Note: the PDK is modified. The flow below ran on IHP SG13G2 with a modified .lib file, in which the cells' delays, pin capacitances and power were randomly rescaled. The results are therefore not those of the original IHP SG13G2. The other PDK files (.lef, .gds, wire RC) are unchanged.

<file path="src/rtl/alu_instr_issuer_if.sv">
// Host-side and pipeline-side signals of the ALU instruction issuer.
// The slave modport is the issuer; the master modport is whoever drives the host, pipeline and flush inputs.
interface alu_instr_issuer_if #(
  parameter int WIDTH = 8,
  parameter int DEPTH = 4
);
  localparam int IW = 2 * WIDTH + 2;
  localparam int CW = $clog2(DEPTH) + 1;

  logic             in_valid;
  logic             in_ready;
  logic [IW-1:0]    in_instr;
  logic             flush;
  logic             issue_valid;
  logic             issue_ready;
  logic [IW-1:0]    issue_instr;
  logic [WIDTH-1:0] result_in;
  logic             out_valid;
  logic [WIDTH-1:0] out_result;
  logic [1:0]       out_op;
  logic [7:0]       out_seq;
  logic [CW-1:0]    fifo_count;
  logic             busy;
  logic             done;

  modport master (
    output in_valid, in_instr, flush, issue_ready, result_in,
    input  in_ready, issue_valid, issue_instr, out_valid, out_result,
           out_op, out_seq, fifo_count, busy, done
  );

  modport slave (
    input  in_valid, in_instr, flush, issue_ready, result_in,
    output in_ready, issue_valid, issue_instr, out_valid, out_result,
           out_op, out_seq, fifo_count, busy, done
  );
endinterface

</file>
<file path="src/rtl/alu_instr_issuer.sv">
// Streams host instruction words through a small FIFO into the 4-stage ALU pipeline and
// tags each returning result with its opcode and issue sequence number.
module alu_instr_issuer #(
  parameter int WIDTH   = 8,
  parameter int DEPTH   = 4,
  parameter int LATENCY = 3
) (
  input logic               clk,
  input logic               reset,
  alu_instr_issuer_if.slave bus
);
  localparam int IW = 2 * WIDTH + 2;
  localparam int PW = $clog2(DEPTH);
  localparam int CW = PW + 1;

  typedef enum logic [1:0] {
    S_IDLE,
    S_ISSUE,
    S_DRAIN
  } state_t;

  typedef struct packed {
    logic       valid;
    logic [1:0] op;
    logic [7:0] seq;
  } trk_t;

  logic [IW-1:0]    r_mem [DEPTH];
  logic [PW-1:0]    r_wr_ptr;
  logic [PW-1:0]    r_rd_ptr;
  logic [CW-1:0]    r_count;
  logic [7:0]       r_seq;
  trk_t             r_trk [LATENCY];
  state_t           r_state;
  logic             r_busy;
  logic             r_done;
  logic             r_out_valid;
  logic [WIDTH-1:0] r_out_result;
  logic [1:0]       r_out_op;
  logic [7:0]       r_out_seq;

  logic             w_not_empty;
  logic             w_push;
  logic             w_pop;
  logic [1:0]       w_head_op;
  logic [CW-1:0]    w_count_nxt;
  logic             w_inflight_nxt;

  assign w_not_empty     = (r_count != '0);
  assign bus.in_ready    = (r_count < CW'(DEPTH));
  assign bus.issue_valid = w_not_empty && !bus.flush;
  // Gated so the bus reads zero while the FIFO is empty, including straight out of reset.
  assign bus.issue_instr = w_not_empty ? r_mem[r_rd_ptr] : '0;

  assign w_push    = bus.in_valid && bus.in_ready && !bus.flush;
  assign w_pop     = bus.issue_valid && bus.issue_ready;
  assign w_head_op = r_mem[r_rd_ptr][IW-1 -: 2];

  // NOTE: every variable written here gets a default first, otherwise synthesis infers a latch.
  always_comb begin
    w_count_nxt = r_count;
    if (bus.flush) begin
      w_count_nxt = '0;
    end else if (w_push && !w_pop) begin
      w_count_nxt = r_count + CW'(1);
    end else if (w_pop && !w_push) begin
      w_count_nxt = r_count - CW'(1);
    end
  end

  // Anything still owed a result after this edge: a new issue or a stage that will shift onward.
  always_comb begin
    w_inflight_nxt = w_pop;
    for (int i = 0; i < LATENCY - 1; i++) begin
      w_inflight_nxt = w_inflight_nxt | r_trk[i].valid;
    end
  end

  // NOTE: storage is deliberately not reset; the count and pointers alone define what is valid.
  always_ff @(posedge clk) begin
    if (w_push) begin
      r_mem[r_wr_ptr] <= bus.in_instr;
    end
  end

  // NOTE: sequential state uses non-blocking assignments so every register samples pre-edge values.
  always_ff @(posedge clk or negedge reset) begin
    if (!reset) begin
      r_wr_ptr <= '0;
      r_rd_ptr <= '0;
      r_count  <= '0;
      r_seq    <= '0;
    end else begin
      r_count <= w_count_nxt;
      if (bus.flush) begin
        r_rd_ptr <= r_wr_ptr;
      end else begin
        if (w_push) begin
          r_wr_ptr <= r_wr_ptr + PW'(1);
        end
        if (w_pop) begin
          r_rd_ptr <= r_rd_ptr + PW'(1);
          r_seq    <= r_seq + 8'd1;
        end
      end
    end
  end

  always_ff @(posedge clk or negedge reset) begin
    if (!reset) begin
      for (int i = 0; i < LATENCY; i++) begin
        r_trk[i] <= '0;
      end
      r_out_valid  <= 1'b0;
      r_out_result <= '0;
      r_out_op     <= '0;
      r_out_seq    <= '0;
    end else begin
      r_trk[0] <= '{valid: w_pop, op: w_head_op, seq: r_seq};
      for (int i = 1; i < LATENCY; i++) begin
        r_trk[i] <= r_trk[i-1];
      end
      r_out_valid <= r_trk[LATENCY-1].valid;
      if (r_trk[LATENCY-1].valid) begin
        r_out_result <= bus.result_in;
        r_out_op     <= r_trk[LATENCY-1].op;
        r_out_seq    <= r_trk[LATENCY-1].seq;
      end
    end
  end

  always_ff @(posedge clk or negedge reset) begin
    if (!reset) begin
      r_state <= S_IDLE;
      r_busy  <= 1'b0;
      r_done  <= 1'b0;
    end else begin
      r_done <= 1'b0;
      case (r_state)
        S_IDLE: begin
          if (w_not_empty) begin
            r_state <= S_ISSUE;
            r_busy  <= 1'b1;
          end
        end
        S_ISSUE: begin
          if (w_count_nxt == '0) begin
            if (w_inflight_nxt) begin
              r_state <= S_DRAIN;
            end else begin
              r_state <= S_IDLE;
              r_busy  <= 1'b0;
              r_done  <= 1'b1;
            end
          end
        end
        S_DRAIN: begin
          if (w_count_nxt != '0) begin
            r_state <= S_ISSUE;
          end else if (!w_inflight_nxt) begin
            r_state <= S_IDLE;
            r_busy  <= 1'b0;
            r_done  <= 1'b1;
          end
        end
        default: begin
          r_state <= S_IDLE;
          r_busy  <= 1'b0;
        end
      endcase
    end
  end

  assign bus.out_valid  = r_out_valid;
  assign bus.out_result = r_out_result;
  assign bus.out_op     = r_out_op;
  assign bus.out_seq    = r_out_seq;
  assign bus.fifo_count = r_count;
  assign bus.busy       = r_busy;
  assign bus.done       = r_done;
endmodule
</file>
<file path="src/flat_wrapper.sv">
// flat-port wrapper written by rule: the top's interface ports become plain ports
module alu_instr_issuer_flat 
#(
  parameter int WIDTH   = 8,
  parameter int DEPTH   = 4,
  parameter int LATENCY = 3
)
  (clk, reset, bus_in_valid, bus_in_instr, bus_flush, bus_issue_ready, bus_result_in, bus_in_ready, bus_issue_valid, bus_issue_instr, bus_out_valid, bus_out_result, bus_out_op, bus_out_seq, bus_fifo_count, bus_busy, bus_done);
  alu_instr_issuer_if #(.WIDTH(WIDTH), .DEPTH(DEPTH)) bus_i ();
  input logic clk;
  input logic reset;
  input wire logic [$bits(bus_i.in_valid)-1:0] bus_in_valid;
  input wire logic [$bits(bus_i.in_instr)-1:0] bus_in_instr;
  input wire logic [$bits(bus_i.flush)-1:0] bus_flush;
  input wire logic [$bits(bus_i.issue_ready)-1:0] bus_issue_ready;
  input wire logic [$bits(bus_i.result_in)-1:0] bus_result_in;
  output wire logic [$bits(bus_i.in_ready)-1:0] bus_in_ready;
  output wire logic [$bits(bus_i.issue_valid)-1:0] bus_issue_valid;
  output wire logic [$bits(bus_i.issue_instr)-1:0] bus_issue_instr;
  output wire logic [$bits(bus_i.out_valid)-1:0] bus_out_valid;
  output wire logic [$bits(bus_i.out_result)-1:0] bus_out_result;
  output wire logic [$bits(bus_i.out_op)-1:0] bus_out_op;
  output wire logic [$bits(bus_i.out_seq)-1:0] bus_out_seq;
  output wire logic [$bits(bus_i.fifo_count)-1:0] bus_fifo_count;
  output wire logic [$bits(bus_i.busy)-1:0] bus_busy;
  output wire logic [$bits(bus_i.done)-1:0] bus_done;
  assign bus_i.in_valid = bus_in_valid;
  assign bus_i.in_instr = bus_in_instr;
  assign bus_i.flush = bus_flush;
  assign bus_i.issue_ready = bus_issue_ready;
  assign bus_i.result_in = bus_result_in;
  assign bus_in_ready = bus_i.in_ready;
  assign bus_issue_valid = bus_i.issue_valid;
  assign bus_issue_instr = bus_i.issue_instr;
  assign bus_out_valid = bus_i.out_valid;
  assign bus_out_result = bus_i.out_result;
  assign bus_out_op = bus_i.out_op;
  assign bus_out_seq = bus_i.out_seq;
  assign bus_fifo_count = bus_i.fifo_count;
  assign bus_busy = bus_i.busy;
  assign bus_done = bus_i.done;
  alu_instr_issuer #(.WIDTH(WIDTH), .DEPTH(DEPTH), .LATENCY(LATENCY)) u_core (.clk(clk), .reset(reset), .bus(bus_i));
endmodule
</file>
<file path="config.mk">
export PLATFORM = ihp-sg13g2
export DESIGN_NAME = alu_instr_issuer_flat
export DESIGN_NICKNAME = d
export VERILOG_FILES = /design/src/rtl/alu_instr_issuer_if.sv /design/src/rtl/alu_instr_issuer.sv /design/src/flat_wrapper.sv
export SDC_FILE = /design/constraint.sdc
export NUM_CORES = 1
export LEC_CHECK = 0
export BUFFER_PORTS_ARGS = -buffer_cell sg13g2_buf_4
export CAP_MARGIN = 20
export CORE_MARGIN = 20
export CORE_UTILIZATION = 30
export DETAILED_ROUTE_END_ITERATION = 8
export LIB_FILES = /design/modified/sg13g2_stdcell_typ_1p20V_25C.lib
export PLACE_DENSITY = 0.58
export SLEW_MARGIN = 10
export SYNTH_ARGS = -nofsm -noshare
export SYNTH_HDL_FRONTEND = slang
export SYNTH_SLANG_ARGS = --single-unit
</file>
<file path="constraint.sdc">
create_clock -name clk -period 1.6 [get_ports clk]
set_input_delay 0 -clock clk [delete_from_list [all_inputs] [get_ports clk]]
set_output_delay 0 -clock clk [all_outputs]
set_load 0.005 [all_outputs]
</file>
<file path="ihp-sg13g2_excerpts/config.mk">
# From ihp-sg13g2/config.mk (excerpt)
# A value set with ?= is a default, which the design's own settings replace.
export DONT_USE_CELLS += \
sg13g2_lgcp_1 \
sg13g2_sighold \
sg13g2_slgcp_1 \
sg13g2_dfrbp_2
export MIN_ROUTING_LAYER    ?= Metal2
export MAX_ROUTING_LAYER    ?= Metal5
</file>
<file path="ihp-sg13g2_excerpts/tech.lef">
# From ihp-sg13g2/lef/sg13g2_tech.lef (excerpt)
LAYER Metal2
  TYPE ROUTING ;
  DIRECTION VERTICAL ;
  PITCH 0.48 ;
  WIDTH 0.20 ;
END Metal2
LAYER Metal3
  TYPE ROUTING ;
  DIRECTION HORIZONTAL ;
  PITCH 0.42 ;
  WIDTH 0.20 ;
END Metal3
LAYER Metal4
  TYPE ROUTING ;
  DIRECTION VERTICAL ;
  PITCH 0.48 ;
  WIDTH 0.20 ;
END Metal4
LAYER Metal5
  TYPE ROUTING ;
  DIRECTION HORIZONTAL ;
  PITCH 0.42 ;
  WIDTH 0.20 ;
END Metal5
# From ihp-sg13g2/lef/sg13g2_stdcell.lef (excerpt)
SITE CoreSite
  CLASS CORE ;
  SIZE 0.48 BY 3.78 ;
END CoreSite
</file>
<file path="ihp-sg13g2_excerpts/setRC.tcl">
# From ihp-sg13g2/setRC.tcl (excerpt)
# kohm/um and pF/um, for estimates until the routed wires are extracted.
set_layer_rc -layer Metal2 -resistance 2.53519E-03 -capacitance 1.69121E-04
set_layer_rc -layer Metal3 -resistance 1.54329E-03 -capacitance 1.82832E-04
set_layer_rc -layer Metal4 -resistance 6.31424E-04 -capacitance 1.66454E-04
set_layer_rc -layer Metal5 -resistance 6.84051E-04 -capacitance 8.57431E-05
set_wire_rc -signal -resistance 2.07259E-03 -capacitance 1.73072E-04
set_wire_rc -clock -resistance 2.48603E-03 -capacitance 1.44812E-04
</file>
<file path="ihp-sg13g2_excerpts/modified/cells.lib">
/* modified .lib: these are not the original PDK's values */
/* Excerpt of the modified library that the flow read. Cells: for some kinds of gate, the type with
   the most instances after synthesis (run 1). It also covers part of the worst setup path after
   synthesis (run 1). Some of that path's arcs have their delay table, with only the index points
   near the path's slews and loads. Where several tables fit an arc's edges, the slowest sets its
   delay; tables that set no delay on this path are left out. Further tables are examples, with
   their first few index points only. Everything else is left out. */
/* /design/modified/sg13g2_stdcell_typ_1p20V_25C.lib (modified) */
library (sg13g2_stdcell_typ_1p20V_25C) {
  delay_model : table_lookup;
  capacitive_load_unit (1,pf);
  leakage_power_unit : "1pW";
  time_unit : "1ns";
  voltage_unit : "1V";
  nom_voltage : 1.2;
  power_lut_template (POWER_7x7ds1) {
    variable_1 : input_transition_time;
    variable_2 : total_output_net_capacitance;
  }
  lu_table_template (TIMING_DELAY_7x7ds1) {
    variable_1 : input_net_transition;
    variable_2 : total_output_net_capacitance;
  }
  power_lut_template (passive_POWER_7x1ds1) {
    variable_1 : input_transition_time;
  }
  cell (sg13g2_a21oi_1) {
    area : 9.072;
    cell_leakage_power : 67.5414;
    pin (Y) {
      direction : "output";
      function : "!((A1*A2)+B1)";
      timing () {
        related_pin : "A1";
        timing_sense : negative_unate;
        timing_type : combinational;
        cell_rise (TIMING_DELAY_7x7ds1) {
          index_1 ("0.0186, 0.0966");
          index_2 ("0.001, 0.0234");
          values ( \
            "0.0774018, 0.29486", \
            "0.119869, 0.348417" \
          );
        }
      }
    }
    pin (A1) {
      direction : "input";
      capacitance : 0.00286322;
    }
    pin (A2) {
      direction : "input";
      capacitance : 0.00289702;
    }
    pin (B1) {
      direction : "input";
      capacitance : 0.00273438;
    }
  }
  cell (sg13g2_and2_1) {
    area : 9.072;
    cell_leakage_power : 152.747;
    pin (X) {
      direction : "output";
      function : "(A*B)";
      timing () {
        related_pin : "A";
        timing_sense : positive_unate;
        timing_type : combinational;
        cell_rise (TIMING_DELAY_7x7ds1) {
          index_1 ("0.0186, 0.0966");
          index_2 ("0.001, 0.0234, 0.039");
          values ( \
            "0.118673, 0.241797, 0.320025", \
            "0.176292, 0.301159, 0.379251" \
          );
        }
      }
      internal_power () {
        related_pin : "B";
        rise_power (POWER_7x7ds1) {
          index_1 ("0.0186, 0.0966, 0.174");
          index_2 ("0.001, 0.0234, 0.039");
          values ( \
            "0.00921768, 0.00969244, 0.00969521", \
            "0.00892687, 0.00935186, 0.0094655", \
            "0.0088739, 0.00922816, 0.00926917" \
          );
        }
      }
    }
    pin (A) {
      direction : "input";
      capacitance : 0.00312735;
    }
    pin (B) {
      direction : "input";
      capacitance : 0.00311943;
    }
  }
  cell (sg13g2_buf_16) {
    area : 45.36;
    pin (X) {
      direction : "output";
      function : "A";
      timing () {
        related_pin : "A";
        timing_sense : positive_unate;
        timing_type : combinational;
        cell_fall (TIMING_DELAY_7x7ds1) {
          index_1 ("0.0966, 0.174");
          index_2 ("0.001, 0.3744");
          values ( \
            "0.124195, 0.208181", \
            "0.154685, 0.241204" \
          );
        }
      }
    }
    pin (A) {
      direction : "input";
      capacitance : 0.0202894;
    }
  }
  cell (sg13g2_buf_2) {
    area : 9.072;
    cell_leakage_power : 156.129;
    pin (X) {
      direction : "output";
      function : "A";
    }
    pin (A) {
      direction : "input";
      capacitance : 0.00311692;
    }
  }
  cell (sg13g2_dfrbpq_1) {
    area : 48.9888;
    cell_leakage_power : 331.835;
    pin (Q) {
      direction : "output";
      function : "IQ";
      timing () {
        related_pin : "CLK";
        timing_sense : non_unate;
        timing_type : rising_edge;
        cell_fall (TIMING_DELAY_7x7ds1) {
          index_1 ("0.0186, 0.0966, 0.174");
          index_2 ("0.001, 0.0234, 0.039");
          values ( \
            "0.231428, 0.313677, 0.365596", \
            "0.287841, 0.370279, 0.422404", \
            "0.325766, 0.40816, 0.460229" \
          );
        }
      }
    }
    pin (CLK) {
      direction : "input";
      capacitance : 0.00276968;
      internal_power () {
        rise_power (passive_POWER_7x1ds1) {
          index_1 ("0.0186, 0.0966");
          values ( \
            "0.00961072, 0.00927463" \
          );
        }
      }
    }
    pin (D) {
      direction : "input";
      capacitance : 0.00141962;
    }
    pin (RESET_B) {
      direction : "input";
      capacitance : 0.00508666;
    }
    ff (IQ,IQN) {
      clear : "RESET_B'";
      clocked_on : "CLK";
      next_state : "D";
    }
  }
  cell (sg13g2_inv_1) {
    area : 5.4432;
    cell_leakage_power : 77.4939;
    pin (Y) {
      direction : "output";
      function : "!(A)";
      timing () {
        related_pin : "A";
        timing_sense : negative_unate;
        timing_type : combinational;
        cell_rise (TIMING_DELAY_7x7ds1) {
          index_1 ("0.0186, 0.0966, 0.174");
          index_2 ("0.001, 0.0234");
          values ( \
            "0.0396899, 0.163851", \
            "0.0768785, 0.245841", \
            "0.0954564, 0.310788" \
          );
        }
      }
    }
    pin (A) {
      direction : "input";
      capacitance : 0.00355564;
    }
  }
  cell (sg13g2_mux2_1) {
    area : 18.144;
    cell_leakage_power : 169.974;
    pin (X) {
      direction : "output";
      function : "(!S*A0)+(S*A1)";
      timing () {
        related_pin : "S";
        timing_sense : negative_unate;
        timing_type : combinational;
        when : "(A0 * !A1)";
        cell_fall (TIMING_DELAY_7x7ds1) {
          index_1 ("0.0186, 0.0966");
          index_2 ("0.001, 0.0234");
          values ( \
            "0.227315, 0.335682", \
            "0.282067, 0.390315" \
          );
        }
      }
      internal_power () {
        related_pin : "S";
        rise_power (POWER_7x7ds1) {
          index_1 ("0.0186, 0.0966");
          index_2 ("0.001, 0.0234");
          values ( \
            "0.0135244, 0.0140915", \
            "0.0133883, 0.0139266" \
          );
        }
      }
    }
    pin (A0) {
      direction : "input";
      capacitance : 0.00350349;
    }
    pin (A1) {
      direction : "input";
      capacitance : 0.00363461;
    }
    pin (S) {
      direction : "input";
      capacitance : 0.00636339;
    }
  }
  cell (sg13g2_nand2_1) {
    area : 7.2576;
    cell_leakage_power : 86.1203;
    pin (Y) {
      direction : "output";
      function : "!(A*B)";
    }
    pin (A) {
      direction : "input";
      capacitance : 0.00308795;
    }
    pin (B) {
      direction : "input";
      capacitance : 0.00318659;
    }
  }
  cell (sg13g2_nand3_1) {
    area : 9.072;
    pin (Y) {
      direction : "output";
      function : "!(A*B*C)";
      timing () {
        related_pin : "C";
        timing_sense : negative_unate;
        timing_type : combinational;
        cell_fall (TIMING_DELAY_7x7ds1) {
          index_1 ("0.0966, 0.174");
          index_2 ("0.001, 0.0234");
          values ( \
            "0.121024, 0.326694", \
            "0.145838, 0.365267" \
          );
        }
      }
    }
    pin (A) {
      direction : "input";
      capacitance : 0.00308135;
    }
    pin (B) {
      direction : "input";
      capacitance : 0.00322015;
    }
    pin (C) {
      direction : "input";
      capacitance : 0.00318771;
    }
  }
  cell (sg13g2_nor2_1) {
    area : 7.2576;
    cell_leakage_power : 65.5096;
    pin (Y) {
      direction : "output";
      function : "!(A+B)";
    }
    pin (A) {
      direction : "input";
      capacitance : 0.00416573;
    }
    pin (B) {
      direction : "input";
      capacitance : 0.00399911;
    }
  }
  cell (sg13g2_nor2b_2) {
    area : 12.7008;
    pin (Y) {
      direction : "output";
      function : "!(A+!B_N)";
      timing () {
        related_pin : "A";
        timing_sense : negative_unate;
        timing_type : combinational;
        cell_rise (TIMING_DELAY_7x7ds1) {
          index_1 ("0.0186, 0.0966");
          index_2 ("0.001, 0.0468, 0.078");
          values ( \
            "0.0427034, 0.232016, 0.357358", \
            "0.0713144, 0.281118, 0.406654" \
          );
        }
      }
    }
    pin (A) {
      direction : "input";
      capacitance : 0.00777016;
    }
    pin (B_N) {
      direction : "input";
      capacitance : 0.00367224;
    }
  }
  cell (sg13g2_o21ai_1) {
    area : 9.072;
    cell_leakage_power : 93.7136;
    pin (Y) {
      direction : "output";
      function : "!((A1+A2)*B1)";
      timing () {
        related_pin : "A1";
        timing_sense : negative_unate;
        timing_type : combinational;
        cell_rise (TIMING_DELAY_7x7ds1) {
          index_1 ("0.0186, 0.0966");
          index_2 ("0.001, 0.0234");
          values ( \
            "0.0888992, 0.297424", \
            "0.126813, 0.340523" \
          );
        }
      }
    }
    pin (A1) {
      direction : "input";
      capacitance : 0.00343898;
    }
    pin (A2) {
      direction : "input";
      capacitance : 0.00340741;
    }
    pin (B1) {
      direction : "input";
      capacitance : 0.00327382;
    }
  }
  cell (sg13g2_or2_1) {
    area : 9.072;
    cell_leakage_power : 97.6607;
    pin (X) {
      direction : "output";
      function : "(A+B)";
      timing () {
        related_pin : "A";
        timing_sense : positive_unate;
        timing_type : combinational;
        cell_rise (TIMING_DELAY_7x7ds1) {
          index_1 ("0.0186, 0.0966, 0.174");
          index_2 ("0.001, 0.0234");
          values ( \
            "0.081168, 0.176171", \
            "0.134684, 0.23044", \
            "0.169196, 0.266204" \
          );
        }
      }
    }
    pin (A) {
      direction : "input";
      capacitance : 0.00306125;
    }
    pin (B) {
      direction : "input";
      capacitance : 0.00284843;
    }
  }
  cell (sg13g2_tiehi) {
    area : 7.2576;
    cell_leakage_power : 49.3562;
    pin (L_HI) {
      direction : "output";
      function : "1";
    }
  }
  cell (sg13g2_xnor2_1) {
    area : 14.5152;
    cell_leakage_power : 196.715;
    pin (Y) {
      direction : "output";
      function : "!(A^B)";
      timing () {
        related_pin : "A";
        timing_sense : non_unate;
        timing_type : combinational;
        cell_rise (TIMING_DELAY_7x7ds1) {
          index_1 ("0.0186, 0.0966");
          index_2 ("0.001, 0.0234, 0.039");
          values ( \
            "0.0756106, 0.259117, 0.384122", \
            "0.113894, 0.30383, 0.429342" \
          );
        }
      }
    }
    pin (A) {
      direction : "input";
      capacitance : 0.0059591;
    }
    pin (B) {
      direction : "input";
      capacitance : 0.00539361;
    }
  }
}
</file>
The following results are with the modified .lib, not the original.
### After elaboration in Yosys (flattened, before gate mapping)

Memories as Yosys holds them, arrays and structs flattened.
Cells that the tools add are included.

* add/subtract/negate cells: 5
* $lt $le $gt $ge: 1
* eq/ne operators: 6
* mux-type cells: 23
* bitwise gates (word level): 3
* reduce and logical (&&, ||, !) cells: 18

Operator list (number)
* two-way mux 18 bit: 1
* two-way mux 2 bit: 7
* two-way mux 1 bit: 9
* two-way mux 3 bit: 3
* adder 8 x 1 -> 8 bit (second input constant): 1
* logical AND 1 bit: 6
* one-hot mux 2 bit (3 select lines): 1
* AND reduction 3 bit: 2
* nonzero test 3 bit: 2
* adder 2 x 1 -> 2 bit (second input constant): 2
* inequality test 2 x 1 -> 1 bit (second input constant): 2
* AND reduction 2 bit: 2
* adder 3 x 1 -> 3 bit (second input constant): 1
* logical NOT 1 bit: 3
* logical NOT 3 bit: 1
* < comparator 3 bit (second input constant): 1
* inequality test 3 bit (second input constant): 1
* one-hot mux 1 bit (3 select lines): 1
* subtractor 3 x 1 -> 3 bit (second input constant): 1
* == test 2 x 1 -> 1 bit (second input constant): 1
* == test 2 bit (second input constant): 1
* logical NOT 2 bit: 1
* inequality test 2 bit (second input constant): 1
* bitwise OR 1 bit: 2
* other kinds (3): 3

* register bits after elaboration: 71
* bits in writable memories: 72
* input port bits: 31
* memories: 1

Memory list
* u_core.r_mem: words 4, bits a word 18, rd ports 1, clocked after Yosys merged registers in 0, wr ports 1, line alu_instr_issuer.sv:28 `logic [IW-1:0] r_mem [DEPTH];`

### Depth between registers and ports, before layout

Gate-level depths: netlist (run 1).

* depth in word-level cells: 11
* mapped depth: 7
* depth with buffers taken out: 4

### Worst setup path after synthesis (run 1)

No wires, ideal clock.

* path type: flip-flop to flip-flop
* start point: register u_core.r_count[2] (netlist: u_core.bus.fifo_count[2])
* end point: memory u_core.r_mem[1][10] in the netlist's numbering
* data arrival time: 1.511 ns
* path slack: -0.105 ns
* cell stages (with the launch flop): 8
* buffers on the path: 3
* clock period less this slack: 1.705 ns
* cell sequence: dfrbpq_1 buf_16 nor2b_2 nand3_1 nor2_1 buf_8 buf_16 mux2_1

* longest elaborated chain between the ends: 5

RTL lines
* start, declared: line alu_instr_issuer.sv:31 `logic [CW-1:0] r_count;`
* start signal, assigned: line alu_instr_issuer.sv:94 `r_count <= w_count_nxt;`
* < comparator 3 bit: line alu_instr_issuer.sv:50 `assign bus.in_ready = (r_count < CW'(DEPTH));`
* logical AND 1 bit (2 in a row): line alu_instr_issuer.sv:55 `assign w_push = bus.in_valid && bus.in_ready && !bus.flush;`
* two-way mux 1 bit: line alu_instr_issuer.sv:81 `if (w_push) begin`
* two-way mux 1 bit (not written as such): line alu_instr_issuer.sv:82 `r_mem[r_wr_ptr] <= bus.in_instr;`
* end, declared: line alu_instr_issuer.sv:28

Every way passes these cells.

### Worst setup path after layout (run 1)

* start point: register u_core.r_count[2] (netlist: u_core.bus.fifo_count[2])
* end point: output port bus_issue_instr[11]

* longest elaborated chain between the ends: 2

RTL lines
* nonzero test 3 bit: line alu_instr_issuer.sv:49 `assign w_not_empty = (r_count != '0);`
* two-way mux 18 bit: line alu_instr_issuer.sv:53 `assign bus.issue_instr = w_not_empty ? r_mem[r_rd_ptr] : '0;`
* end, declared: line flat_wrapper.sv:19 `output wire logic [$bits(bus_i.issue_instr)-1:0] bus_issue_instr;`

Every way passes these cells.

### Cells and area after synthesis (run 1), for the excerpt's cell types

Instances and area
* dfrbpq_1: number 143, total area 7005.4 sq um
* mux2_1: number 83, total area 1506.0 sq um
* and2_1: number 21, total area 190.5 sq um
* xnor2_1: number 10, total area 145.2 sq um
* nand2_1: number 8, total area 58.1 sq um
* buf_2: number 7, total area 63.5 sq um
* nor2_1: number 7, total area 50.8 sq um
* nand3_1: number 5, total area 45.4 sq um
* o21ai_1: number 5, total area 45.4 sq um
* buf_16: number 3, total area 136.1 sq um
* a21oi_1: number 3, total area 27.2 sq um
* or2_1: number 2, total area 18.1 sq um
* inv_1: number 2, total area 10.9 sq um
* nor2b_2: number 1, total area 12.7 sq um
* tiehi: number 1, total area 7.3 sq um
* types not in the excerpt (18): number 69, total area 1362.5 sq um
* total: number 370, total area 10684.9 sq um

### Worst setup path after synthesis (run 1), arc by arc

No wires, ideal clock.

* path type: flip-flop to flip-flop
* clock arrival at the launching flip-flop: 0.0000 ns

Arcs
* dfrbpq_1: arc CLK to Q, transitions rise to fall, input slew 0.0000 ns, load 0.0250 pF, cell delay 0.3053 ns, arrival at the output 0.3053 ns
* buf_16: arc A to X, transitions fall to fall, input slew 0.1250 ns, load 0.0299 pF, cell delay 0.1419 ns, arrival at the output 0.4473 ns
* nor2b_2: arc A to Y, transitions fall to rise, input slew 0.0317 ns, load 0.0125 pF, cell delay 0.0958 ns, arrival at the output 0.5431 ns
* nand3_1: arc C to Y, transitions rise to fall, input slew 0.0983 ns, load 0.0120 pF, cell delay 0.2232 ns, arrival at the output 0.7663 ns
* nor2_1: arc B to Y, transitions fall to rise, input slew 0.1993 ns, load 0.0104 pF, cell delay 0.2023 ns, arrival at the output 0.9686 ns
* buf_8: arc A to X, transitions rise to rise, input slew 0.1799 ns, load 0.0720 pF, cell delay 0.1844 ns, arrival at the output 1.1530 ns
* buf_16: arc A to X, transitions rise to rise, input slew 0.0676 ns, load 0.0642 pF, cell delay 0.1144 ns, arrival at the output 1.2674 ns
* mux2_1: arc S to X, transitions rise to fall, input slew 0.0395 ns, load 0.0014 pF, cell delay 0.2441 ns, arrival at the output 1.5115 ns

* data arrival time: 1.5115 ns
* data required time: 1.4065 ns
* path slack: -0.1050 ns

The following results are with the modified .lib, not the original.
==> metrics.md, run 1 <==
| Metric | Value |
|---|---|
| Tot GR Track Use | 0.0487 |
| Predominant post-synthesis flop cell | dfrbpq_1 |
| Worst Path Arrival | 1.83 ns |
| Fin. Hold Viols | 0 |
| Max-slew violation count | 0 |
| Root buf cell | buf_8 |
| Later-pin clock latency in the skew report | 0.51 ns |
| Leakage power | 1160 nW |
| Tap Count | 0 |
| Hpwl dp | 13.1 mm |
| Rel. slew slack | 0.868 |
| Share of layout cells above drive strength 1 | 0.301 |
| H-Tree Depth | 5 |
| Rows | 49 |
| P&R area growth vs syn | 42.2% |
| Max cap viols | 0 |
| Violated checks | fanout limit, setup timing |
| Starting Density | 0.307 |
| Register area | 0.00701 mm^2 |
| Initial antenna violation count | 0 |
| Synth Instances | 370 |
| Iteration-0 DRC count of the detailed router | 135 |
| Status | complete, but fails checks |
| Initial DRT Pass Iterations | 4 |
| Die span in y | 229 um |
| Vias post-DR | 3532 |
| Least-Margin Pin Slew | 0.330 ns |
| Netlist Area Pre-Place | 0.0107 mm^2 |
| First-pass GRT wire length | 28.7 mm |
| Grt total ovfl | 0 |
| Unrepaired setup endpoints after global routing | yes |
| Synthesized flop and latch total | 143 |
| Die footprint | 0.0523 mm^2 |
| Power Density | 908 mW/mm^2 |
| TritonCTS clock tree | done |
| Crit start category | flop |
| Max clock buf depth | 3 |
| Sequential-to-total area share from yosys stat | 0.656 |
| Crit Path Class | reg -> out |
| Final setup violation count | 91 |
| FILL cells | 1956 |
| Setup WS post-layout | -0.229 ns |
| Fmax | 0.547 GHz |
| Setup TNS Final | -10.34 ns |
| Pin count of the biggest net entering global routing | 17 |
| Crit path max fanout | 5 |
| # diodes | 0 |
| Crit share post-route | 1.14 |
| Nature of the critical path endpoint | output port |
| TritonCTS Buffers | 49 |
| Unique masters post-synth | 33 |
| Core area | 0.0349 mm^2 |
| CTS clk-pin slew, worst paths | 0.03 ns |
| Routed Antenna Nets | 0 |
| Area of the multi-input gates | 0.00331 mm^2 |
| WL/cell | 28.0 um |
| Vias per cell | 5.38 |
| # placed instances | 541 |
| Ys Warns | 1 |
| IO Port Bufs | 74 |
| Avg Inst Size Synth | 28.9 um^2 |
| Chip width | 229 um |
| Vias in the first global route | 4026 |
| Worst VDD drop | 0.0196 V |
| Max-fanout violation count | 1 |
| Min Clock Period, post-route | 1.83 ns |
| I/O pins | 75 |
| DRT Wirelength | 18.4 mm |
| Min-Delay Path Class | in -> async |
| Non-Filler Instances | 657 |
| Total clock sinks | 143 |
| Worst EP required | 1.60 ns |
| GPL Wtd Cong | 0.493 |
| # DRC | 0 |
| Worst Clk Skew | 0.0128 ns |
| Final nets | 675 |
[critical path, cell delays in order (launching register included)]
cell,delay (ns)
dfrbpq_2,0.29
buf_8,0.11
or3_2,0.32
buf_8,0.15
buf_16,0.10
buf_1,0.09
and2_1,0.16
buf_4,0.11
[cells in the final DEF (no fill, tap or decap), types with 6 or more instances in the layout]
master and n:
mux2_1 83, buf_8 51, nor2_1 6, mux4_1 18, buf_4 75, nand2_1 7, buf_2 21, xnor2_1 10
and2_1 20, buf_16 24, buf_1 38, dlygate4sd3_1 30, tiehi 72, dfrbpq_1 139, mux2_2 8
[cells in the mapped netlist (all sizes together), types with 3 or more instances]
cell / instances / share of area
dfrbpq: 143 / 0.66
nor2: 7 / 0.0048
mux4: 18 / 0.064
nor2b: 6 / 0.0054
inv: 3 / 0.0020
o21ai: 5 / 0.0042
mux2: 91 / 0.16
nand3: 5 / 0.0042
buf: 23 / 0.036
xor2: 4 / 0.0054
a21oi: 3 / 0.0025
xnor2: 10 / 0.014
and2: 21 / 0.018
nor3: 6 / 0.0058
nand2: 9 / 0.0065
nand2b: 6 / 0.0051
[state kept, by name, indices dropped and copies added, names as in the netlist, 3 cells and up]
register	flops
u_core.r_trk	33
u_core.r_mem	72
u_core.bus.fifo_count	3
u_core.bus.out_result	8
u_core.bus.out_seq	8
u_core.r_seq	8
[metal layers]
| metal | GRT usage | vias up | routed length (um) |
|---|---|---|---|
| Metal2 | 0.118 | 1553 | 9840 |
| Metal1 | - | 1948 | - |
| Metal5 | 0 | - | 0 |
| Metal3 | 0.0809 | 31 | 8400 |
| Metal4 | 0 | 0 | 180 |
[logic make-up (layout without fill, tap and decap cells)]
family	count (synthesis)	count (layout)	share of synthesized area
multiplexers	109	109	0.220
XOR/XNOR	14	14	0.0190
AND/OR/NAND/NOR	66	66	0.0560
flip-flops	143	143	0.656
buffers and inverters	26	242	0.0384
other	1	72	0.000679
AO/OA/AOI/OAI	11	11	0.0102
[area by class of cell]
cell class / instances / area share
sequential: 143 / 0.461
multi-input combinational: 200 / 0.218
timing repair buffer: 175 / 0.177
clock buffer: 64 / 0.108
tie: 72 / 0.0344
inverter: 3 / 0.00143
[metrics by stage]
stage / setup WS (ns) / instance area (um^2) / hold WS, ns / power, W / utilization
final: -0.229 / 15200 / 0.254 / 0.0138 / 0.436
after global placement: 0.000525 / 12400 / 0.279 / 0.00940 / 0.356
after global routing: -0.346 / 15200 / 0.214 / 0.0144 / 0.436
after floorplan: -0.0594 / 11200 / 0.146 / 0.00854 / -
after CTS: -0.283 / 14900 / 0.217 / 0.0138 / 0.428
after detailed placement: -0.0133 / 12400 / 0.280 / 0.00948 / 0.356
[worst paths after layout]
| kind | startpoint | slack [ns] | end | depth (start not counted) |
|---|---|---|---|---|
| min in group clk | bus_result_in[3] | 0.28 | u_core.bus.out_result[3] | 3 |
| max in group asynchronous | reset | 0.69 | u_core.r_wr_ptr[0] | 4 |
| setup reg to reg | u_core.bus.fifo_count[2] | -0.14 | u_core.r_mem[3][1] | 6 |
| setup / recovery | u_core.bus.fifo_count[2] | -0.23 | bus_issue_instr[11] | 7 |
| hold / removal | reset | 0.25 | u_core.bus.out_seq[0] | 2 |
| hold reg to reg | u_core.r_trk[25] | 0.29 | u_core.r_trk[14] | 0 |
[what timing repair did]
item / in CTS / in global routing
endpoints found under the setup margin: 28 / 99
resized for setup: 28 / 27
setup buffers: 15 / 12
hold buffers: 30 / 0
pin swaps: 12 / 13
endpoints found under the hold margin: 95 / 0
[power breakdown]
part	internal, W	switching, W	total, W
sequential	0.00588	0.000535	0.00641
clock	0.00272	0.00136	0.00408
combinational	0.00237	0.000941	0.00331
Power figures use the tool's default switching activity.
==> inputs of run 2 (changes only) <==
Settings changed: BUFFER_PORTS_ARGS -buffer_cell sg13g2_buf_4 to unset, DONT_BUFFER_PORTS set to 1, PLACE_DENSITY 0.58 to 0.56.
The following results are with the modified .lib, not the original.
==> metrics.md, run 2 (synthesis results as in run 1) <==
| Metric | Value |
|---|---|
| Fin. Hold Viols | 0 (unchanged) |
| Vias per cell | 5.58 (+3.8%) |
| Min-Delay Path Class | in -> out |
| TritonCTS clock tree | done |
| Setup WS post-layout | -0.0782 ns (+0.150 ns) |
| Crit Path Class | reg -> out |
| Iteration-0 DRC count of the detailed router | 103 (-24%) |
| Total clock sinks | 143 (unchanged) |
| Initial DRT Pass Iterations | 4 (unchanged) |
| Share of layout cells above drive strength 1 | 0.256 (-0.0457) |
| WL/cell | 30.8 um (+10%) |
| Crit share post-route | 1.05 (-0.0940) |
| Worst VDD drop | 0.0106 V (-46%) |
| Hpwl dp | 12.1 mm (-7.8%) |
| Leakage power | 1200 nW (+3.6%) |
| Hold EP | bus_issue_valid |
| Pin count of the biggest net entering global routing | 72 (+55) |
| Final nets | 593 (-12%) |
| Final setup violation count | 62 (-32%) |
| Max-slew violation count | 0 (unchanged) |
| Least-Margin Pin Slew | 0.253 ns (-0.0768 ns) |
| Worst Clk Skew | 0.00637 ns (-0.00647 ns) |
| Routed Antenna Nets | 0 (unchanged) |
| Worst EP required | 1.60 ns (about the same) |
| IO Port Bufs | 0 (-100%) |
| Fmax | 0.596 GHz (+9.0%) |
| CP max-delay cell | or3_2 |
| Critical path depth | 5 (-2) |
| Worst Path Arrival | 1.68 ns (-0.15 ns) |
| Reg2reg setup slack | -0.05 ns (+0.09 ns) |
| Critical-path cell list | buf_8, or3_2, buf_8, buf_4, and2_2 |
| Vias post-DR | 3210 (-9.1%) |
| Rows | 49 (unchanged) |
| Max cap viols | 0 (unchanged) |
| Register-to-Register Path Depth | 7 (+1) |
| Max reg flops | 72 (unchanged) |
| Setup TNS Final | -2.09 ns (+8.25 ns) |
| Unrepaired setup endpoints after global routing | yes |
| Initial antenna violation count | 0 (unchanged) |
| H-Tree Depth | 5 (unchanged) |
| Post-layout util | 0.405 (-0.0315) |
| # diodes | 0 (unchanged) |
| Max clock buf depth | 3 (unchanged) |
| CTS clk-pin slew, worst paths | 0.03 ns (about the same) |
| Max-fanout violation count | 2 (+1) |
| P&R area growth vs syn | 32.0% |
| I/O pins | 75 (unchanged) |
| Violated checks | fanout limit, setup timing |
| Tot GR Track Use | 0.0459 (-0.00277) |
| CP dominant cell by count | buf_8 |
| HP Start | bus_flush |
| Reg2Reg Launch Point | u_core.bus.fifo_count[2] |
| Crit path max fanout | 5 (unchanged) |
| Root buf cell | buf_8 |
| TritonCTS Buffers | 49 (unchanged) |
| Top flop regs | u_core.r_mem: 72 flops, u_core.r_trk: 33 flops |
| # DRC | 0 (unchanged) |
| Status | complete, but fails checks |
| Nature of the critical path endpoint | output port |
| CP peak stage delay | 0.33 ns (about the same) |
| First-pass GRT wire length | 26.7 mm (-7.0%) |
| Grt total ovfl | 0 (unchanged) |
| Core area | 0.0349 mm^2 (unchanged) |
| Biggest register | u_core.r_mem |
| Die footprint | 0.0523 mm^2 (unchanged) |
| Hold Crit Depth | 1 |
| Starting Density | 0.307 (unchanged) |
| Commonest non-fill, non-tap cell in the layout | dfrbpq_1 |
| Power Density | 950 mW/mm^2 (+4.6%) |
| Die span in y | 229 um (unchanged) |
| R2r endpoint | u_core.r_mem[2][9] |
| Tap Count | 0 (unchanged) |
| DRT Wirelength | 17.7 mm (-3.7%) |
| Vias in the first global route | 3561 (-12%) |
| Later-pin clock latency in the skew report | 0.51 ns (about the same) |
| GPL Wtd Cong | 0.494 (+0.20%) |
| Chip width | 229 um (unchanged) |
| Crit start category | flop |
| Rel. slew slack | 0.899 (+0.0306) |
| Min Clock Period, post-route | 1.68 ns (-0.150 ns) |
| Commonest non-fill, non-tap cells in the layout | dfrbpq_1 (138), mux2_1 (83), tiehi (72), buf_8 (48), dlygate4sd3_1 (30) |
| Worst Path Buf+Inv | 3 (-2) |
| Delay-heaviest family, CP | simple AND/OR/NAND/NOR gates |
## run 2: cell count changes in the layout (fill, tap and decap cells not counted), sizes merged
cell  change
buf      -82
## run 2: worst register-to-register path, stage by stage, from the launching register on
cell and delay [ns]:
dfrbpq_2 0.29, buf_4 0.11, nor2b_2 0.10, nand2_2 0.17, nor3_2 0.22, buf_8 0.19
buf_1 0.12, mux2_1 0.27
## run 2: how the worst max path moves through the flow
stage,start,to
finish,u_core.bus.fifo_count[2],bus_issue_instr[12]
global placement,u_core.bus.fifo_count[2],u_core.r_mem[1][12]
global route,u_core.r_rd_ptr[0],bus_issue_instr[5]
floorplan,u_core.bus.fifo_count[2],u_core.r_mem[1][10]
detailed placement,u_core.bus.fifo_count[2],u_core.r_mem[1][11]
CTS,u_core.r_rd_ptr[0],bus_issue_instr[14]
## run 2: timing repair
action,4_1_cts,5_1_grt
setup endpoints to repair,52,90
pin swaps,17,16
hold buffers,29,2
resized for setup,37,42
setup buffers,6,14
endpoints found under the hold margin,171,71
## run 2: layer usage
layer / vias to the layer above / part of all wire / track usage / wire length, um
Metal1: 1774 / - / - / -
Metal2: 1413 / 0.52 / 0.108 / 9210
Metal3: 21 / 0.47 / 0.0786 / 8410
Metal4: 2 / 0.0066 / 0 / 117
Metal5: - / 0.00017 / 0 / 3
## run 2: per-stage QoR
step	hold slack, ns	setup WS, ns	power, W	std cells	area, um^2
finish	0.0389	-0.0782	0.0134	575	14100
global route	0.0454	-0.184	0.0139	575	14100
detailed placement	0.0625	-0.0933	0.00907	459	11300
floorplan	0.146	-0.0594	0.00854	441	11200
CTS	-0.352	-0.128	0.0134	558	13600
global placement	0.0696	-0.0661	0.00901	459	11300
## run 2: area by class of cell
type	instances	area, um^2
Sequential cell	143	7010
Timing Repair Buffer	93	1570
Inverter	3	25.4
Tie cell	72	523
Fill cell	2002	20800
Multi-Input combinational cell	200	3330
Clock buffer	64	1640
## run 2: power by group
part | internal [W] | switching, W
combinational | 0.00206 | 0.000834
sequential | 0.00588 | 0.000536
clock | 0.00272 | 0.00136
total | 0.0107 | 0.00273
==> inputs of run 3 (changes only) <==
Settings changed: RECOVER_POWER set to 100.
The following results are with the modified .lib, not the original.
==> metrics.md, run 3 (synthesis results as in run 1) <==
| Metric | Value |
|---|---|
| Worst Path Buf+Inv | 3 (unchanged) |
| Final setup violation count | 62 (unchanged) |
| Rel. slew slack | 0.529 (-0.370) |
| Nature of the critical path endpoint | output port |
| Reg2Reg Launch Point | u_core.bus.fifo_count[2] |
| FILL cells | 2007 (+0.25%) |
| DRT Wirelength | 17.7 mm (about the same) |
| Later-pin clock latency in the skew report | 0.51 ns (about the same) |
| H-Tree Depth | 5 (unchanged) |
| GPL Wtd Cong | 0.494 (unchanged) |
| Post-route cell area | 0.0141 mm^2 (-0.27%) |
| Iteration-0 DRC count of the detailed router | 105 (+1.9%) |
| TritonCTS Buffers | 49 (unchanged) |
| Tot GR Track Use | 0.0459 (unchanged) |
| Crit start category | flop |
| Max clock buf depth | 3 (unchanged) |
| DR WL Metal3 | 8.38 mm (-0.34%) |
| Total clock sinks | 143 (unchanged) |
| CP max-delay cell | or3_2 |
| Max-fanout violation count | 2 (unchanged) |
| Worst VDD drop | 0.0107 V (about the same) |
| Register-to-Register Path Depth | 7 (unchanged) |
| Non-Filler Instances | 575 (unchanged) |
| P&R area growth vs syn | 31.6% |
| End point of the critical path | bus_issue_instr[12] |
| Critical path depth | 5 (unchanged) |
| Max-slew violation count | 0 (unchanged) |
| Biggest register | u_core.r_mem |
| Violated checks | fanout limit, setup timing |
| Final nets | 593 (unchanged) |
| Vias per cell | 5.58 (about the same) |
| TritonCTS clock tree | done |
| Setup WS post-layout | -0.0786 ns (-0.000398 ns) |
| Die footprint | 0.0523 mm^2 (unchanged) |
| Chip width | 229 um (unchanged) |
| Critical-path cell list | buf_8, or3_2, buf_8, buf_4, and2_2 |
| Crit path max fanout | 5 (unchanged) |
| Metal4 routed WL | 116 um (-0.85%) |
| First-pass GRT wire length | 26.7 mm (unchanged) |
| Wire length on Metal2 | 9.21 mm (unchanged) |
| Worst Clk Skew | 0.00951 ns (+0.00314 ns) |
| # DRC | 0 (unchanged) |
| Grt total ovfl | 0 (unchanged) |
| Power Density | 952 mW/mm^2 (+0.24%) |
| R2r endpoint | u_core.r_mem[2][9] |
| Commonest non-fill, non-tap cells in the layout | dfrbpq_1 (139), mux2_1 (83), tiehi (72), buf_8 (48), dlygate4sd3_1 (30) |
| IO Port Bufs | 0 (unchanged) |
| # placed instances | 459 (unchanged) |
| CTS clk-pin slew, worst paths | 0.03 ns (about the same) |
| Initial DRT Pass Iterations | 4 (unchanged) |
| Tap Count | 0 (unchanged) |
| Min-Delay Path Class | in -> out |
| Starting Density | 0.307 (unchanged) |
| Commonest non-fill, non-tap cell in the layout | dfrbpq_1 |
| Leakage power | 1200 nW (about the same) |
| Root buf cell | buf_8 |
| Share of layout cells above drive strength 1 | 0.254 (-0.00174) |
| Vias post-DR | 3209 (-0.031%) |
| Worst Path Arrival | 1.68 ns (about the same) |
| Routed Antenna Nets | 0 (unchanged) |
| Least-Margin Pin Slew | 1.18 ns (+0.929 ns) |
| Setup TNS Final | -2.08 ns (+0.0113 ns) |
| CP Launch Point | u_core.bus.fifo_count[2] |
| Core area | 0.0349 mm^2 (unchanged) |
| WL/cell | 30.9 um (about the same) |
| Pin count of the biggest net entering global routing | 72 (unchanged) |
| Area after DPL | 0.0113 mm^2 (unchanged) |
| Place WS | -0.0933 ns (unchanged) |
| Max cap viols | 0 (unchanged) |
| Hpwl dp | 12.1 mm (unchanged) |
| Top flop regs | u_core.r_mem: 72 flops, u_core.r_trk: 33 flops |
| Delay-heaviest family, CP | simple AND/OR/NAND/NOR gates |
| Vias in the first global route | 3561 (unchanged) |
| Max reg flops | 72 (unchanged) |
| Rows | 49 (unchanged) |
| Initial antenna violation count | 0 (unchanged) |
| Crit share post-route | 1.05 (about the same) |
| # diodes | 0 (unchanged) |
| Fmax | 0.596 GHz (about the same) |
| CP dominant cell by count | buf_8 |
| Unrepaired setup endpoints after global routing | yes |
| I/O pins | 75 (unchanged) |
| Worst EP required | 1.60 ns (about the same) |
| Min Clock Period, post-route | 1.68 ns (+0.000398 ns) |
| Fin. Hold Viols | 0 (unchanged) |
| Status | complete, but fails checks |
| Reg2reg setup slack | -0.05 ns (about the same) |
| Crit Path Class | reg -> out |
| CP peak stage delay | 0.33 ns (about the same) |
| Die span in y | 229 um (unchanged) |
| Total Power | 0.0134 W (about the same) |
==> run 3: changes by cell type in the layout (fill, tap and decap cells not counted) <==
cell,previous run,this run
buf_2,25,26
buf_16,24,23
dfrbpq_2,5,4
dfrbpq_1,138,139
==> run 3: cell type report <==
class	count	area (um^2)	share of cell area
tie cells	72	523	0.0372
clock buffers	64	1640	0.117
flip-flops and latches	143	7010	0.499
inverters	3	25.4	0.00181
multi-input cells	200	3330	0.237
repair buffers	93	1530	0.109
==> run 3: timing repair <==
item	CTS	global route
endpoints found under the setup margin	52	90
resized for setup	37	42
endpoints found under the hold margin	171	71
hold buffers	29	2
setup buffers	6	14
pin swaps	17	16
==> run 3: how the worst min path moves through the flow <==
stage / start / endpoint / depth (start not counted)
finish: bus_flush / bus_issue_valid / 1
global route: bus_flush / bus_issue_valid / 1
CTS: reset / u_core.bus.out_result[6] / 0
detailed placement: bus_flush / bus_issue_valid / 1
global placement: bus_flush / bus_issue_valid / 1
floorplan: reset / u_core.bus.busy / 0
==> run 3: worst reg2reg max path, stage delays in order (launching register included) <==
cell and delay [ns]:
dfrbpq_2 0.29, buf_4 0.11, nor2b_2 0.10, nand2_2 0.17, nor3_2 0.22, buf_8 0.19
buf_1 0.12, mux2_1 0.27
==> run 3: layer usage <==
| metal | vias to the layer above | part of all wire | track usage |
|---|---|---|---|
| Metal1 | 1771 | - | - |
| Metal2 | 1414 | 0.52 | 0.108 |
| Metal3 | 22 | 0.47 | 0.0786 |
| Metal4 | 2 | 0.0065 | 0 |
| Metal5 | - | 0.0026 | 0 |
==> run 3: where the power goes <==
| part | switching (W) | internal [W] |
|---|---|---|
| clock network | 0.00136 | 0.00272 |
| logic | 0.000832 | 0.00206 |
| registers | 0.000536 | 0.00588 |
==> run 3: metrics by stage <==
step	hold WS, ns	utilization
2_1_floorplan	0.146	-
3_3_place_gp	0.0696	0.323
3_5_place_dp	0.0625	0.323
4_1_cts	-0.352	0.391
5_1_grt	0.0454	0.403
6_report	0.0389	0.403
